--- src/rtl/adc_scan_sequencer.sv ---
// adc_scan_sequencer: tick-paced manual / round-robin ADC conversion scheduler
// with a per-channel result register file, timeout and overrun tracking.
module adc_scan_sequencer #(
    parameter int CLK_DIV = 50000,
    parameter int TIMEOUT = 1024
) (
    input  logic        clk_i,
    input  logic        reset_i,
    input  logic        scan_en_i,
    input  logic [7:0]  chan_mask_i,
    input  logic [2:0]  manual_chan_i,
    output logic        adc_start_o,
    output logic [2:0]  adc_chan_o,
    input  logic        adc_done_i,
    input  logic [11:0] adc_result_i,
    input  logic [2:0]  rd_chan_i,
    output logic [11:0] rd_data_o,
    output logic [7:0]  rd_valid_o,
    output logic        sample_strobe_o,
    output logic [2:0]  sample_chan_o,
    output logic [11:0] sample_data_o,
    output logic        timeout_err_o,
    output logic [7:0]  missed_ticks_o
);
    localparam int CW = $clog2(CLK_DIV);
    typedef enum logic [1:0] {S_IDLE, S_START, S_WAIT, S_STORE} state_t;
    state_t        state_q;
    logic [CW-1:0] div_q;
    logic [15:0]   to_q;
    logic [2:0]    ptr_q, chan_q, schan_q, scan_chan_d, c;
    logic [11:0]   regs_q [8];
    logic [11:0]   sdata_q;
    logic [7:0]    valid_q, missed_q;
    logic          start_q, strobe_q, terr_q, found_d, tick;
    assign tick = div_q == CW'(CLK_DIV - 1);
    // First enabled channel strictly after the pointer, wrapping back onto it.
    always_comb begin
        found_d = 1'b0;
        scan_chan_d = ptr_q;
        c = ptr_q;
        for (int i = 1; i <= 8; i++) begin
            c = ptr_q + 3'(i);
            if (!found_d && chan_mask_i[c]) begin
                found_d = 1'b1;
                scan_chan_d = c;
            end
        end
    end
    always_ff @(posedge clk_i) begin
        if (reset_i) begin
            state_q  <= S_IDLE;
            div_q    <= '0;
            to_q     <= '0;
            ptr_q    <= 3'd7;
            chan_q   <= '0;
            start_q  <= 1'b0;
            valid_q  <= '0;
            strobe_q <= 1'b0;
            schan_q  <= '0;
            sdata_q  <= '0;
            terr_q   <= 1'b0;
            missed_q <= '0;
            for (int i = 0; i < 8; i++) regs_q[i] <= '0;
        end else begin
            div_q    <= tick ? '0 : div_q + CW'(1);
            start_q  <= 1'b0;
            strobe_q <= 1'b0;
            if (tick && state_q != S_IDLE && missed_q != 8'hff) missed_q <= missed_q + 8'd1;
            case (state_q)
                S_IDLE: if (tick && (!scan_en_i || found_d)) begin
                    chan_q  <= scan_en_i ? scan_chan_d : manual_chan_i;
                    ptr_q   <= scan_en_i ? scan_chan_d : ptr_q;
                    start_q <= 1'b1;
                    state_q <= S_START;
                end
                S_START: begin
                    to_q    <= '0;
                    state_q <= S_WAIT;
                end
                // The result is written on entry to STORE so it is readable alongside the strobe.
                S_WAIT: if (adc_done_i) begin
                    regs_q[chan_q]  <= adc_result_i;
                    valid_q[chan_q] <= 1'b1;
                    schan_q         <= chan_q;
                    sdata_q         <= adc_result_i;
                    strobe_q        <= 1'b1;
                    state_q         <= S_STORE;
                end else if (to_q + 16'd1 == 16'(TIMEOUT - 1)) begin
                    terr_q  <= 1'b1;
                    state_q <= S_IDLE;
                end else begin
                    to_q <= to_q + 16'd1;
                end
                default: state_q <= S_IDLE;
            endcase
        end
    end
    assign adc_start_o     = start_q;
    assign adc_chan_o      = chan_q;
    assign rd_data_o       = regs_q[rd_chan_i];
    assign rd_valid_o      = valid_q;
    assign sample_strobe_o = strobe_q;
    assign sample_chan_o   = schan_q;
    assign sample_data_o   = sdata_q;
    assign timeout_err_o   = terr_q;
    assign missed_ticks_o  = missed_q;
endmodule

--- config.mk ---
export PLATFORM = ihp-sg13g2
export DESIGN_NAME = adc_scan_sequencer
export DESIGN_NICKNAME = d
export VERILOG_FILES = /design/src/rtl/adc_scan_sequencer.sv
export SDC_FILE = /design/constraint.sdc
export NUM_CORES = 1
export LEC_CHECK = 0
export BUFFER_PORTS_ARGS = -buffer_cell sg13g2_buf_2
export CORE_MARGIN = 24
export CORE_UTILIZATION = 55
export DETAILED_ROUTE_END_ITERATION = 6
export PLACE_DENSITY_LB_ADDON = 0.12
export SETUP_SLACK_MARGIN = 0.4
export SYNTH_ARGS = -nofsm -noshare
export SYNTH_HDL_FRONTEND = slang
export SYNTH_SLANG_ARGS = --single-unit
--- constraint.sdc ---
create_clock -name clk_i -period 4.5 [get_ports clk_i]
set_input_delay 0.225 -clock clk_i [delete_from_list [all_inputs] [get_ports clk_i]]
set_output_delay 0.225 -clock clk_i [all_outputs]
set_load 0.05 [all_outputs]
==> results by stage, run 1 <==
Power and ir drop:
- The power spent charging and discharging nets is 0.5755 mW.
- The post-layout total power is around 3.7 mW.
- The static leakage power is between 700 and 800 nW.
- Cell internal power was estimated by the tool at 3.159 mW.
- The share of total power dissipated in the clock network is 0.419.
- The peak supply drop is around 3.2 mV.
- The share of total power dissipated in combinational logic is 0.033.
- The power density over the cells is around 180 nW/µm².
- The sequential cell fraction of total power is 0.548.
- Of the total power, the share spent switching nets is 0.1541.

Setup path:
- The reg2reg setup slack is 2010 ps.
- The kind of end point of the critical path is a register.
- In this run the critical register-to-register path is captured at ptr_q[0].
- The startpoint identified for the worst register-to-register timing path is ptr_q[0].
- The worst setup path is of the register to register kind.
- The critical path data arrival time is ~2700 ps.
- The maximum fanout count along the critical path is 8.
- The library cell contributing the largest single delay on the critical path is sg13g2_mux4_1.
- Measured in cells, the most critical reg-to-reg path has a length of 10.
- The highest cell delay on the worst timing path is 330 ps.
- The data required time of the critical path is between 4000 and 5000 ps.
- Traced cell by cell, the critical path runs through buf_1 -> buf_1 -> buf_1 -> buf_1 -> mux4_1 -> o21ai_1 -> nand4_1 -> nand4_1 -> or3_2 -> nand3_1.
- The cell repeated most along the worst path is sg13g2_buf_1.
- The worst setup path is launched from a register.

Timing:
- The number of failing hold endpoints at the final stage is 0.
- The final-report max-slew violation count is 0.
- The setup total negative slack is 0 ps.
- The number of max-fanout violations in the final report is 1.
- The setup slack of the critical path after layout is around 2000 ps.
- The final clock skew is around 5.8 ps.
- Final hold analysis gives a worst-case slack of between 15 and 20 ps.
- Setup repair after global routing left no endpoint under its margin.
- The number of setup violations in the final report is 0.
- In the finished design, the share of the clock period the worst path needs comes to 0.5529.
- The worst-case headroom to the max-slew limit is 0.8186.
- Timing would allow up to approximately 400 MHz.
- At the pin with the least slew margin, the transition time is around 450 ps.
- The final critical-path required period is approximately 2500 ps.

Clocking:
- After clock tree synthesis, the clock-pin slew on the worst setup and hold paths is 30 ps.
- The CTS buffer count is between 40 and 50.
- The clock network latency to the later pin of the worst-skew pair is 370 ps.
- The buffer count from post-CTS setup fixing is 0.
- The clock drives between 150 and 200 sinks.
- The maximum number of buffers from clock root to sink is 3.
- The maximum level of the CTS H-tree is 5.
- CTS placed an instance of sg13g2_buf_8 at the clock tree root.
- The total of cells resized after clock tree synthesis is 0.
- TritonCTS built the clock tree.
- The number of hold buffers added after CTS was 6.

Routing:
- The first-iteration detailed-routing DRC count is 364.
- The routed layout has approximately 7700 vias.
- The length of routed Metal3 wiring is approximately 14000 µm.
- The length of routed Metal4 wiring is about 700 µm.
- The overall routed net length is between 30000 and 40000 µm.
- After detailed routing, the wire length on Metal2 is 17840 µm.
- In the routed layout, each cell is associated on average with a via count of 5.728.
- For this run, design rule violations remaining after detail routing come to 0.
- The number of detailed-routing iterations run before antenna repair is 4.
- The post-route antenna net violation count is 0.
- After detailed routing, the average wire length per cell comes to 23.89 µm.

Cells and area:
- In the final layout, the share of cells above drive strength 1 is 0.1110.
- The layout overhead on the synthesized area is 18.73%.
- At the end of the flow the core is filled with cells to 0.6651.
- The number of nets in the layout is approximately 1400.
- The count of non-filler cells in the finished layout is between 1000 and 1500.
- The number of filler instances in the final layout is between 1500 and 2000.
- After routing the design area is 20430 µm².
- 0 antenna diodes ended up in the layout.

Die:
- The top-level I/O count is between 70 and 80.
- In this run the core area contains 46 standard-cell rows.
- The area of the die is just over 50000 µm².
- The initial utilization of the core area, before any placement, comes to 0.5602.
- The floorplan die width is between 200 and 250 µm.
- The flow inserted 0 tap cells.
- In this run the standard cell core region covers around 30000 µm².
- The floorplan step set the die height to between 200 and 250 µm.

Placement:
- The pre-CTS setup slack is ~2100 ps.
- The congestion estimate from routability-driven global placement came to between 0.5 and 0.6.
- The half-perimeter wire length after detailed placement is 24260 µm.
- Once placement completed, the tool counted placed cells totaling 1277.
- Buffers placed on the I/O ports in this run total 78.
- After detailed placement, the total cell area comes to about 19000 µm².

Worst hold path:
- The number of stages on the worst hold path is 3.
- For hold timing, the worst endpoint is regs_q[2][8].
- The worst hold path begins at adc_result_i[8].
- The worst min-delay path category is input pin to register.

Yosys:
- The number of library cell types mapped by synthesis is 39.
- The synthesized instance count is 1035.
- For this run, the leading register cell type out of synthesis is sg13g2_dfrbpq_1.
- The post-synthesis instance area is roughly 17000 µm².
- The flip-flop and latch count after synthesis is 170.
- In this run the mean area of a mapped cell was about 17 µm².
- The number of warnings printed during yosys synthesis is 1.
- For this run, the register share of the synthesized area comes to 0.4840.

Global route:
- Global routing finished with a remaining overflow of 0.
- The via count of the first global-routing pass is about 8000.
- The number of antenna violations at the first check in global routing is 0.
- For this run, the total global-route usage over all layers was measured as 0.08524.
- Entering global routing, the biggest net connects 17 pins.
- The first global-routing pass estimated 51260 µm of wire.

Run:
- The count of max-cap constraint violations is 0.

Outcome:
- The final reports fail on max-fanout violations.
- The flow ran to the end, but the final reports show violations.
-- placed cells by master, fill, tap and decap left out, types with 2 or more instances in the layout --
cell and count:
sg13g2_nor2b_1 12, sg13g2_a22oi_1 8, sg13g2_and4_1 3, sg13g2_dfrbpq_1 170, sg13g2_mux4_1 32, sg13g2_mux2_2 10
sg13g2_nand3b_1 6, sg13g2_nand2b_1 5, sg13g2_or2_1 11, sg13g2_nor2_1 61, sg13g2_nand3_1 32, sg13g2_and3_1 4
sg13g2_a21oi_1 46, sg13g2_xor2_1 10, sg13g2_xnor2_1 14, sg13g2_nand2_1 262, sg13g2_buf_8 33, sg13g2_nor4_1 6
sg13g2_o21ai_1 121, sg13g2_mux2_1 16, sg13g2_buf_1 96, sg13g2_nand4_1 9, sg13g2_or3_2 2, sg13g2_a21o_1 11
sg13g2_buf_16 16, sg13g2_dlygate4sd3_1 6, sg13g2_or4_1 2, sg13g2_buf_2 78, sg13g2_a221oi_1 8, sg13g2_nor3_2 6
sg13g2_nor3_1 21, sg13g2_and2_1 14, sg13g2_inv_1 36, sg13g2_tiehi 170
-- cell families (layout without fill, tap and decap cells) --
| group | Yosys count | in the layout | synth area share |
|---|---|---|---|
| XOR/XNOR | 24 | 24 | 0.02025 |
| AO/OA/AOI/OAI | 194 | 194 | 0.1080 |
| flip-flops | 170 | 170 | 0.4840 |
| AND/OR/NAND/NOR | 460 | 460 | 0.2174 |
| other | 1 | 170 | 0.0004218 |
| buffers and inverters | 128 | 266 | 0.07055 |
| multiplexers | 58 | 58 | 0.09934 |
-- final cells by class --
type	count	area (µm²)	share of cell area
flip-flops and latches	170	8328	0.4077
multi-input cells	736	7657	0.3748
clock buffers	49	1504	0.07363
repair buffers	180	1502	0.07354
tie cells	170	1234	0.06040
inverters	27	148.8	0.007283
clock inverters	10	54.43	0.002665
-- cell usage after synthesis, drive strengths merged (14+ instances only) --
master / n / area (µm²)
nand3: 32 / 290.3
mux2: 26 / 489.9
nor2: 62 / 453.6
nand2: 263 / 1912
buf: 101 / 1065
and2: 15 / 137.9
dfrbpq: 170 / 8328
nor3: 27 / 288.5
o21ai: 121 / 1098
inv: 27 / 148.8
a21oi: 46 / 417.3
mux4: 32 / 1219
xnor2: 14 / 203.2
-- registers in the layout, summed over array words and instances, names as in the netlist, 2 cells and up --
name,count
adc_chan_o,3
sample_chan_o,3
div_q,16
rd_valid_o,8
to_q,16
sample_data_o,12
state_q,2
regs_q,96
missed_ticks_o,8
ptr_q,3
-- worst max path at each step --
stage	startpoint	endpoint	cells after the start
6_report	ptr_q[0]	ptr_q[0]	10
5_1_grt	ptr_q[0]	ptr_q[0]	10
4_1_cts	ptr_q[0]	ptr_q[0]	10
3_5_place_dp	ptr_q[0]	ptr_q[0]	10
3_3_place_gp	ptr_q[0]	ptr_q[0]	10
2_1_floorplan	ptr_q[1]	adc_chan_o[0]	9
-- worst max-delay path, delay by kind of cell (launching register included) --
kind	cells	cell delay [ps]
muxes	1	330
and+or+nand+nor	4	760
AOI/OAI and AO/OA	1	220
DFF	1	210
buffers and inverters	4	850
-- power groups by stage --
stage          clock network, mW  registers [mW]  logic (mW)
6_report                    1.56            2.05       0.125
5_1_grt                     1.65            2.05       0.137
4_1_cts                     1.58            2.05       0.123
3_5_place_dp                   0            2.06       0.119
3_3_place_gp                   0            2.06       0.120
2_1_floorplan                  0            2.06      0.0950
-- per-layer routing --
metal | track usage | part of all wire | vias up
Metal2 | 0.2178 | 0.56 | 3481
Metal1 | - | - | 4088
Metal4 | 0.002580 | 0.022 | 0
Metal5 | 0 | 0 | -
Metal3 | 0.1302 | 0.42 | 118
No activity file was read; power rests on OpenSTA's default activity.
==> inputs of run 2 (changes only) <==
Settings changed: CORE_UTILIZATION 55 to 54.
Clock period 4.5 ns to 2 ns, I/O delays scaled along.
==> run 2 against run 1 <==
Net effect:
- the flow still finishes with violations (max-fanout violations)
- global-route usage increased by 0.17 points
- combinational power increased by 140%
- critical path depth unchanged
- via count increased by 4.5%
- sequential share of layout area decreased by 1.5 points
- power increased by 130%
- largest cell class unchanged
- first-iteration DRC count increased by 12%
- count of clock-buffer cells in the layout unchanged
- non-clock buffer count increased by 60
- wire length increased by 4.9%
==> results by stage, run 2 (same netlist as run 1, synthesis figures left out) <==
Power and ir drop:
- The share of power burned in the clock network came to 0.419 (about the same).
- The power spent charging and discharging nets is 1.314 mW (+130%).
- The power density over the cells is 396.7 nW/µm² (+120%).
- The peak supply drop is 8.205 mV (+150%).
- The proportion of total power due to net switching is 0.1558 (+0.001710).
- The static leakage power is 727.0 nW (-3.4%).
- The internal power component came to 7.123 mW (+130%).
- The combinational share of power is 0.036 (+0.003).
- The sequential cell fraction of total power is 0.546 (-0.002).

Setup path:
- The maximum fanout count along the critical path is 7 (-1).
- The critical path data arrival time was 1950 ps (-780 ps).
- The critical path start-end classification is register to register.
- The number of buffer and inverter instances along the worst setup path is 2 (-2).
- The critical path goes through buf_8 -> mux2_2 -> nand3_1 -> nand4_1 -> a221oi_1 -> and2_2 -> a221oi_1 -> buf_1 -> or3_2 -> nand3_1.
- The startpoint of the worst register-to-register path is ptr_q[1].
- The highest cell delay on the worst timing path is 230 ps (-100 ps).
- The data required time of the critical path is 2250 ps (-2500 ps).
- The worst setup path is launched from a register.
- In this design, the largest share of critical-path delay is due to simple AND/OR/NAND/NOR gates.
- The worst setup path is captured at a register.
- On the critical path, the stage with the largest delay is an instance of sg13g2_dfrbpq_2.
- The timing startpoint of the critical path is ptr_q[1].

Worst hold path:
- The worst min-delay path category is input pin to register.
- The startpoint of the tightest hold check path is scan_en_i.

Placement:
- The total instance count after detailed placement is 1281 (+0.31%).
- The half-perimeter wire length after detailed placement was 24710 µm (+1.8%).
- The routability congestion estimate from global placement is 0.5282 (+0.90%).
- The number of input and output port buffers inserted is 78 (unchanged).

Routing:
- The post-route antenna net violation count came to 0 (unchanged).
- The number of detailed-routing iterations run before antenna repair is 5 (+1).
- The total vias in the final route is 8033 (+4.5%).
- The overall routed net length is 33640 µm (+4.9%).
- The mean routed wirelength per cell came to 23.99 µm (+0.44%).
- The count of unresolved DRC violations after routing came to 0 (unchanged).
- The via density per instance is 5.730 (about the same).
- The first-iteration detailed-routing DRC count came to 406 (+12%).

Outcome:
- The final reports fail on max-fanout violations.
- The flow ran to the end, but the final reports show violations.

Clocking:
- TritonCTS built the clock tree.
- The clock slew seen by the registers of the worst setup and hold paths came to 30 ps (about the same).
- The maximum number of buffers from clock root to sink is 3 (unchanged).
- The CTS buffer count is 49 (unchanged).
- The number of sinks handled by clock tree synthesis is 170 (unchanged).
- The clock network latency to the later pin of the worst-skew pair came to 380 ps (about the same).
- The maximum level of the CTS H-tree is 5 (unchanged).
- Clock tree synthesis selected as its root buffer the cell sg13g2_buf_8.

Timing:
- The final critical-path required period was 1696 ps (-791.4 ps).
- Setup repair after global routing could not meet its margin everywhere.
- The worst-case headroom to the max-slew limit came to 0.8765 (+0.05795).
- The post-route fraction of the period consumed by the critical path is 0.8482 (+0.2953).
- The number of failing hold endpoints at the final stage is 0 (unchanged).
- The number of setup violations in the final report is 0 (unchanged).
- The final clock skew is 6.012 ps (+0.2211 ps).
- The setup total negative slack was 0 ps (unchanged).
- The worst hold slack after final layout was 80.22 ps (+62.50 ps).
- The top achievable clock speed is 589.5 MHz (+47%).
- The number of max-fanout violations in the final report is 1 (unchanged).
- The final-report max-slew violation count is 0 (unchanged).
- The slew at the pin closest to its max-slew limit came to 309.6 ps (-145.3 ps).

Cells and area:
- The register bank with the most flops is regs_q.
- The share of layout cells above drive strength 1 is 0.1512 (+0.04018).
- The number of flip-flops under the largest register name was 96 (unchanged).
- The number of nets in the layout was 1424 (+4.4%).
- The most common library cell in the layout ignoring fill and taps is sg13g2_nand2_1.
- The top cell types in the final layout, fill and taps aside, are sg13g2_nand2_1, sg13g2_tiehi, sg13g2_dfrbpq_1, sg13g2_o21ai_1, sg13g2_buf_1.
- The count of non-filler cells in the finished layout was 1402 (+4.5%).
- The largest registers in the layout are regs_q: 96 flops, div_q: 16 flops, to_q: 16 flops.
- The count of antenna diodes in the layout is 0 (unchanged).
- Relative to the synthesized area, the layout overhead comes to 23.62%.

Die:
- The floorplan die width was 226.5 µm (+0.72%).
- The area of the die is 51300 µm² (+1.5%).
- The starting density of the core is 0.5557 (-0.004530).
- The tap cell count came to 0 (unchanged).
- The die boundary height is 226.5 µm (+0.72%).
- The site row count came to 46 (unchanged).
- The top-level I/O count is 79 (unchanged).
- The area of the core region is 30960 µm² (+0.82%).

Global route:
- The all-layer global routing usage is 0.08690 (+0.001662).
- The number of antenna violations at the first check in global routing came to 0 (unchanged).
- The global-route wire length before repair is 52750 µm (+2.9%).
- The final global-route overflow total is 0 (unchanged).
- The via count of the first global-routing pass came to 8103 (+1.0%).
- The pin count of the biggest net entering global routing is 17 (unchanged).

Run:
- The count of max-cap constraint violations is 0 (unchanged).
==> run 2: cell types whose count changed in the layout (fill, tap and decap cells not counted), sizes merged <==
cell and delta:
buf +50, dlygate4sd3 +10
==> run 2: cell type report <==
cell class / count / area [µm²]
fillers: 1512 / 9694
flip-flops and latches: 170 / 8343
repair buffers: 240 / 2235
inverters: 27 / 150.6
clock inverters: 10 / 54.43
tie cells: 170 / 1234
clock buffers: 49 / 1504
multi-input cells: 736 / 7749
==> run 2: worst reg2reg max path, stage by stage, from the launching register on <==
cell and delay (ps):
sg13g2_dfrbpq_2 230, sg13g2_buf_8 110, sg13g2_mux2_2 180, sg13g2_nand3_1 50, sg13g2_nand4_1 170, sg13g2_a221oi_1 210, sg13g2_and2_2 180, sg13g2_a221oi_1 120
sg13g2_buf_1 110, sg13g2_or3_2 180, sg13g2_nand3_1 40
==> run 2: timing repair <==
item | in CTS | in global routing
pin swaps | 14 | 20
hold buffers | 15 | 1
endpoints found under the setup margin | 118 | 119
endpoints found under the hold margin | 19 | 1
gates resized for setup | 25 | 33
setup buffers | 24 | 22
==> run 2: worst paths after layout <==
kind	endpoint	slack, ps	depth (start not counted)
hold / removal	adc_chan_o[1]	80	4
setup / recovery	ptr_q[0]	300	10
hold reg to reg	div_q[0]	280	1
setup reg to reg	ptr_q[0]	300	10
==> run 2: stage by stage <==
stage	setup slack [ps]	area, µm²	utilization	power, mW
floorplan	436.4	18430	-	4.857
global placement	217.3	18860	0.6092	4.912
detailed placement	141.4	18860	0.6092	4.911
CTS	353.2	20950	0.6767	8.459
global route	227.7	21270	0.6869	8.656
finish	303.6	21270	0.6869	8.438
==> run 2: metal layers <==
metal   routed length, µm  vias to the layer above  global-route usage
Metal1                  -                     4214                   -
Metal2              18400                     3612              0.2221
Metal3              14040                      207              0.1334
Metal4               1193                        0            0.001879
Metal5                  0                        -                   0
==> run 2: power groups by stage <==
stage | Combinational, mW | Sequential, mW | Clock (mW)
final | 0.301 | 4.61 | 3.53
after global placement | 0.268 | 4.64 | 0
after global routing | 0.327 | 4.60 | 3.73
after CTS | 0.291 | 4.60 | 3.56
after detailed placement | 0.268 | 4.64 | 0
after floorplan | 0.214 | 4.64 | 0
==> inputs of run 3 (changes only) <==
Settings changed: ABC_AREA set to 1, CORE_UTILIZATION 54 to 55.
Clock period 2 ns to 1.58 ns, I/O delays scaled along.
==> run 3 against run 2 <==
Net effect:
- the run ends with max-fanout violations, negative setup slack unresolved
- wire length is 8.9% higher
- sequential cell count unchanged
- count of clock-buffer cells in the layout unchanged
- critical endpoint is now to_q[15]
==> results by stage, run 3 <==
Die:
- The area of the die is 47210 µm² (-8.0%).
- The floorplan die width is 217.3 µm (-4.1%).
- The top-level I/O count came to 79 (unchanged).
- The area of the core region was 28100 µm² (-9.2%).
- The tap cell count came to 0 (unchanged).
- The starting density of the core is 0.5609 (+0.005220).
- The site row count came to 44 (-4.3%).
- The die boundary height is 217.3 µm (-4.1%).

Yosys:
- The flip-flop and latch count after synthesis is 170 (unchanged).
- Ranked by total cell area, the synthesized netlist is headed by sg13g2_dfrbpq_1, sg13g2_o21ai_1, sg13g2_nand2_1.
- The synthesized instance count was 1064 (+2.8%).
- The number of library cell types mapped by synthesis is 30 (-23%).
- The post-synthesis cell type with the largest combined area is sg13g2_dfrbpq_1.
- The part of the Yosys area used for sequential elements came to 0.5284 (+0.04434).
- The number of warnings printed during yosys synthesis is 1 (unchanged).
- The fraction of post-synthesis cell area in the top cell type by area is 0.5284 (+0.04434).
- The post-synthesis instance area is 15760 µm² (-8.4%).
- Sorting the synthesized cells by how often they occur yields sg13g2_nand2_1, sg13g2_o21ai_1, sg13g2_dfrbpq_1.
- The average size of a mapped cell is 14.81 µm² (-11%).
- Among all flip-flop cells after synthesis, the most frequent one is sg13g2_dfrbpq_1.
- The most common cell in the synthesized netlist is sg13g2_nand2_1.

Setup path:
- The maximum fanout count along the critical path is 4 (-3).
- The critical path start-end classification is register to register.
- STA classifies the critical path startpoint as a register.
- The critical path data arrival time is 2020 ps (+70 ps).
- The worst setup path is captured at a register.
- The highest cell delay on the worst timing path came to 190 ps (-40 ps).
- The critical path goes through nand2_2 -> nor2_2 -> nand4_1 -> nor3_2 -> nand4_1 -> buf_2 -> buf_1 -> buf_1 -> nand2_1 -> a21oi_2 -> nand2_2 -> nor2_2 -> nand2_2 -> nand2_2 -> buf_1 -> buf_8 -> nand3_1 -> nand2_1 -> nor2b_1.
- The reg2reg setup slack came to -180 ps (-480 ps).
- The data required time of the critical path is 1830 ps (-420 ps).
- The library cell contributing the largest single delay on the critical path is sg13g2_dfrbpq_2.
- The cell repeated most along the worst path is sg13g2_nand2_2.
- The number of cells on the worst reg-to-reg path came to 19 (+9).

Clocking:
- The number of sinks handled by clock tree synthesis is 170 (unchanged).
- The CTS buffer count is 49 (unchanged).
- The clock network latency to the later pin of the worst-skew pair came to 370 ps (about the same).
- The clock slew seen by the registers of the worst setup and hold paths was 30 ps (about the same).
- Clock tree synthesis selected as its root buffer the cell sg13g2_buf_8.
- The maximum level of the CTS H-tree is 5 (unchanged).
- The maximum number of buffers from clock root to sink is 3 (unchanged).
- The clock tree from TritonCTS is done.

Power and ir drop:
- The power density over the cells is 491.7 nW/µm² (+24%).
- The sequential cell fraction of total power is 0.528 (-0.018).
- The share of power burned in the clock network came to 0.392 (-0.027).
- The peak supply drop was 12.96 mV (+58%).
- The proportion of total power due to net switching is 0.1753 (+0.01948).
- The internal power component came to 9.324 mW (+31%).
- The power spent charging and discharging nets is 1.981 mW (+51%).
- The static leakage power is 517.3 nW (-29%).
- The post-layout total power is 11.31 mW (+34%).
- The combinational share of power is 0.080 (+0.044).

Cells and area:
- The combined flip-flop and latch cell area came to 8390 µm² (+0.57%).
- The final instance area is 22990 µm² (+8.1%).
- Ranked by flip-flop count, first place goes to regs_q.
- Leaving out fill and tap cells, the most frequent cell in the layout is sg13g2_buf_1.
- The core occupancy in the finished layout is 0.8182 (+0.1313).
- The library cells used most frequently in the layout, excluding fill and tap cells, are sg13g2_buf_1, sg13g2_o21ai_1, sg13g2_tiehi, sg13g2_dfrbpq_1, sg13g2_nand2_1.
- The share of layout cells above drive strength 1 is 0.3084 (+0.1572).
- The number of flip-flops under the largest register name was 96 (unchanged).
- The count of antenna diodes in the layout is 0 (unchanged).
- The number of filler instances in the final layout is 1034 (-32%).
- The number of nets in the layout is 1653 (+16%).
- The area occupied by multi-input gates was 7200 µm² (-7.1%).
- From synthesis to final layout, the design area changed by 45.87%.
- The largest registers in the layout are regs_q: 96 flops, div_q: 16 flops, to_q: 16 flops.

Global route:
- The global-route wire length before repair came to 52890 µm (+0.26%).
- The via count of the first global-routing pass is 8378 (+3.4%).
- The number of antenna violations at the first check in global routing was 0 (unchanged).
- The pin count of the biggest net entering global routing is 17 (unchanged).
- The final global-route overflow total is 0 (unchanged).
- The all-layer global routing usage was 0.09309 (+0.006183).

Outcome:
- The final reports fail on max-fanout violations, negative setup slack.
- The run finished, with violations left.

Placement:
- The number of input and output port buffers inserted is 78 (unchanged).
- The routability congestion estimate from global placement is 0.4990 (-5.5%).
- The half-perimeter wire length after detailed placement is 24040 µm (-2.7%).
- The pre-CTS setup slack is -200.6 ps (-341.9 ps).
- The area of placed instances is 18630 µm² (-1.2%).

Timing:
- Setup repair after global routing could not meet its margin everywhere.
- The top achievable clock speed is 568.0 MHz (-3.6%).
- The slew at the pin closest to its max-slew limit is 276.3 ps (-33.29 ps).
- The final-report max-slew violation count is 0 (unchanged).
- The number of setup violations in the final report is 29 (+29).
- The worst hold slack after final layout is 42.81 ps (-37.41 ps).
- The setup slack of the critical path after layout is -180.6 ps (-484.2 ps).
- The final critical-path required period was 1761 ps (+64.19 ps).
- The worst-case headroom to the max-slew limit is 0.8898 (+0.01328).
- The number of failing hold endpoints at the final stage is 0 (unchanged).
- The number of max-fanout violations in the final report is 1 (unchanged).
- The final clock skew is 10.56 ps (+4.548 ps).
- The post-route fraction of the period consumed by the critical path is 1.114 (+0.2661).

Routing:
- The via density per instance is 5.433 (-5.2%).
- The post-route antenna net violation count is 0 (unchanged).
- The routed length on Metal2 is 20250 µm (+10%).
- The count of unresolved DRC violations after routing is 0 (unchanged).
- The total vias in the final route is 8861 (+10%).
- The first-iteration detailed-routing DRC count is 435 (+7.1%).
- The length of routed Metal3 wiring was 14890 µm (+6.0%).
- The number of detailed-routing iterations run before antenna repair is 4 (-1).
- The length of routed Metal4 wiring is 1512 µm (+27%).
- The overall routed net length was 36650 µm (+8.9%).
- The mean routed wirelength per cell came to 22.47 µm (-6.4%).

Worst hold path:
- In this run the worst hold path is classified as input pin to register.
- The number of stages on the worst hold path was 4 (unchanged).

Run:
- The count of max-cap constraint violations is 0 (unchanged).
-- run 3: cell types whose count changed after synthesis, moves of 19 or more --
cell            delta
sg13g2_buf_1      -19
sg13g2_nand2_1    -45
sg13g2_mux4_1     -32
sg13g2_nor2_1     +20
sg13g2_inv_1      +77
sg13g2_o21ai_1    +82
-- run 3: power groups by stage --
stage	clock network (mW)	logic, mW	registers (mW)
5_1_grt	4.65	0.978	5.97
2_1_floorplan	0	0.446	6.03
3_5_place_dp	0	0.699	6.01
6_report	4.44	0.902	5.97
3_3_place_gp	0	0.686	6.01
4_1_cts	4.46	0.795	5.96
-- run 3: final cells by class --
cell class / count / area share
multi-input combinational: 732 / 0.3131
timing repair buffer: 395 / 0.1712
tie: 170 / 0.05366
inverter: 105 / 0.02936
sequential: 170 / 0.3649
clock buffer: 49 / 0.06542
clock inverter: 10 / 0.002367
-- run 3: worst paths after layout --
kind | from | endpoint
setup / recovery | to_q[3] | to_q[15]
hold / removal | manual_chan_i[0] | adc_chan_o[0]
setup reg to reg | to_q[3] | to_q[15]
hold reg to reg | timeout_err_o | timeout_err_o
-- run 3: per-layer routing --
metal | up-vias | global-route usage | share of wire
Metal1 | 4580 | - | -
Metal2 | 4032 | 0.2397 | 0.55
Metal3 | 249 | 0.1422 | 0.41
Metal4 | 0 | 0.001294 | 0.041
Metal5 | - | 0 | 0
-- run 3: critical path, delay by kind of cell, from the launching register on --
kind | cells | cell delay [ps]
AOI/OAI and AO/OA | 1 | 70
buffers and inverters | 5 | 430
DFF | 1 | 190
and+or+nand+nor | 13 | 960
-- run 3: kinds of logic after synthesis --
| family | Yosys count | share of synthesized area |
|---|---|---|
| compound gates | 270 | 0.1569 |
| other cells | 1 | 0.0004605 |
| xor+xnor | 7 | 0.006446 |
| mux | 12 | 0.01381 |
| buf+inv | 161 | 0.06550 |
| flops | 170 | 0.5284 |
| simple gates | 443 | 0.2285 |
-- run 3: stage by stage --
stage | setup TNS (ps) | cells
6_report | -3895 | 1631
5_1_grt | -8478 | 1631
4_1_cts | -1534 | 1553
3_5_place_dp | -2249 | 1412
3_3_place_gp | -848.3 | 1412
2_1_floorplan | -2482 | 1233
-- run 3: timing repair --
item,CTS,global route
pin swaps,35,39
setup buffers,68,78
resized for setup,132,216
hold endpoints to repair,17,0
gates cloned,0,0
hold buffers,14,0
setup endpoints to repair,162,171
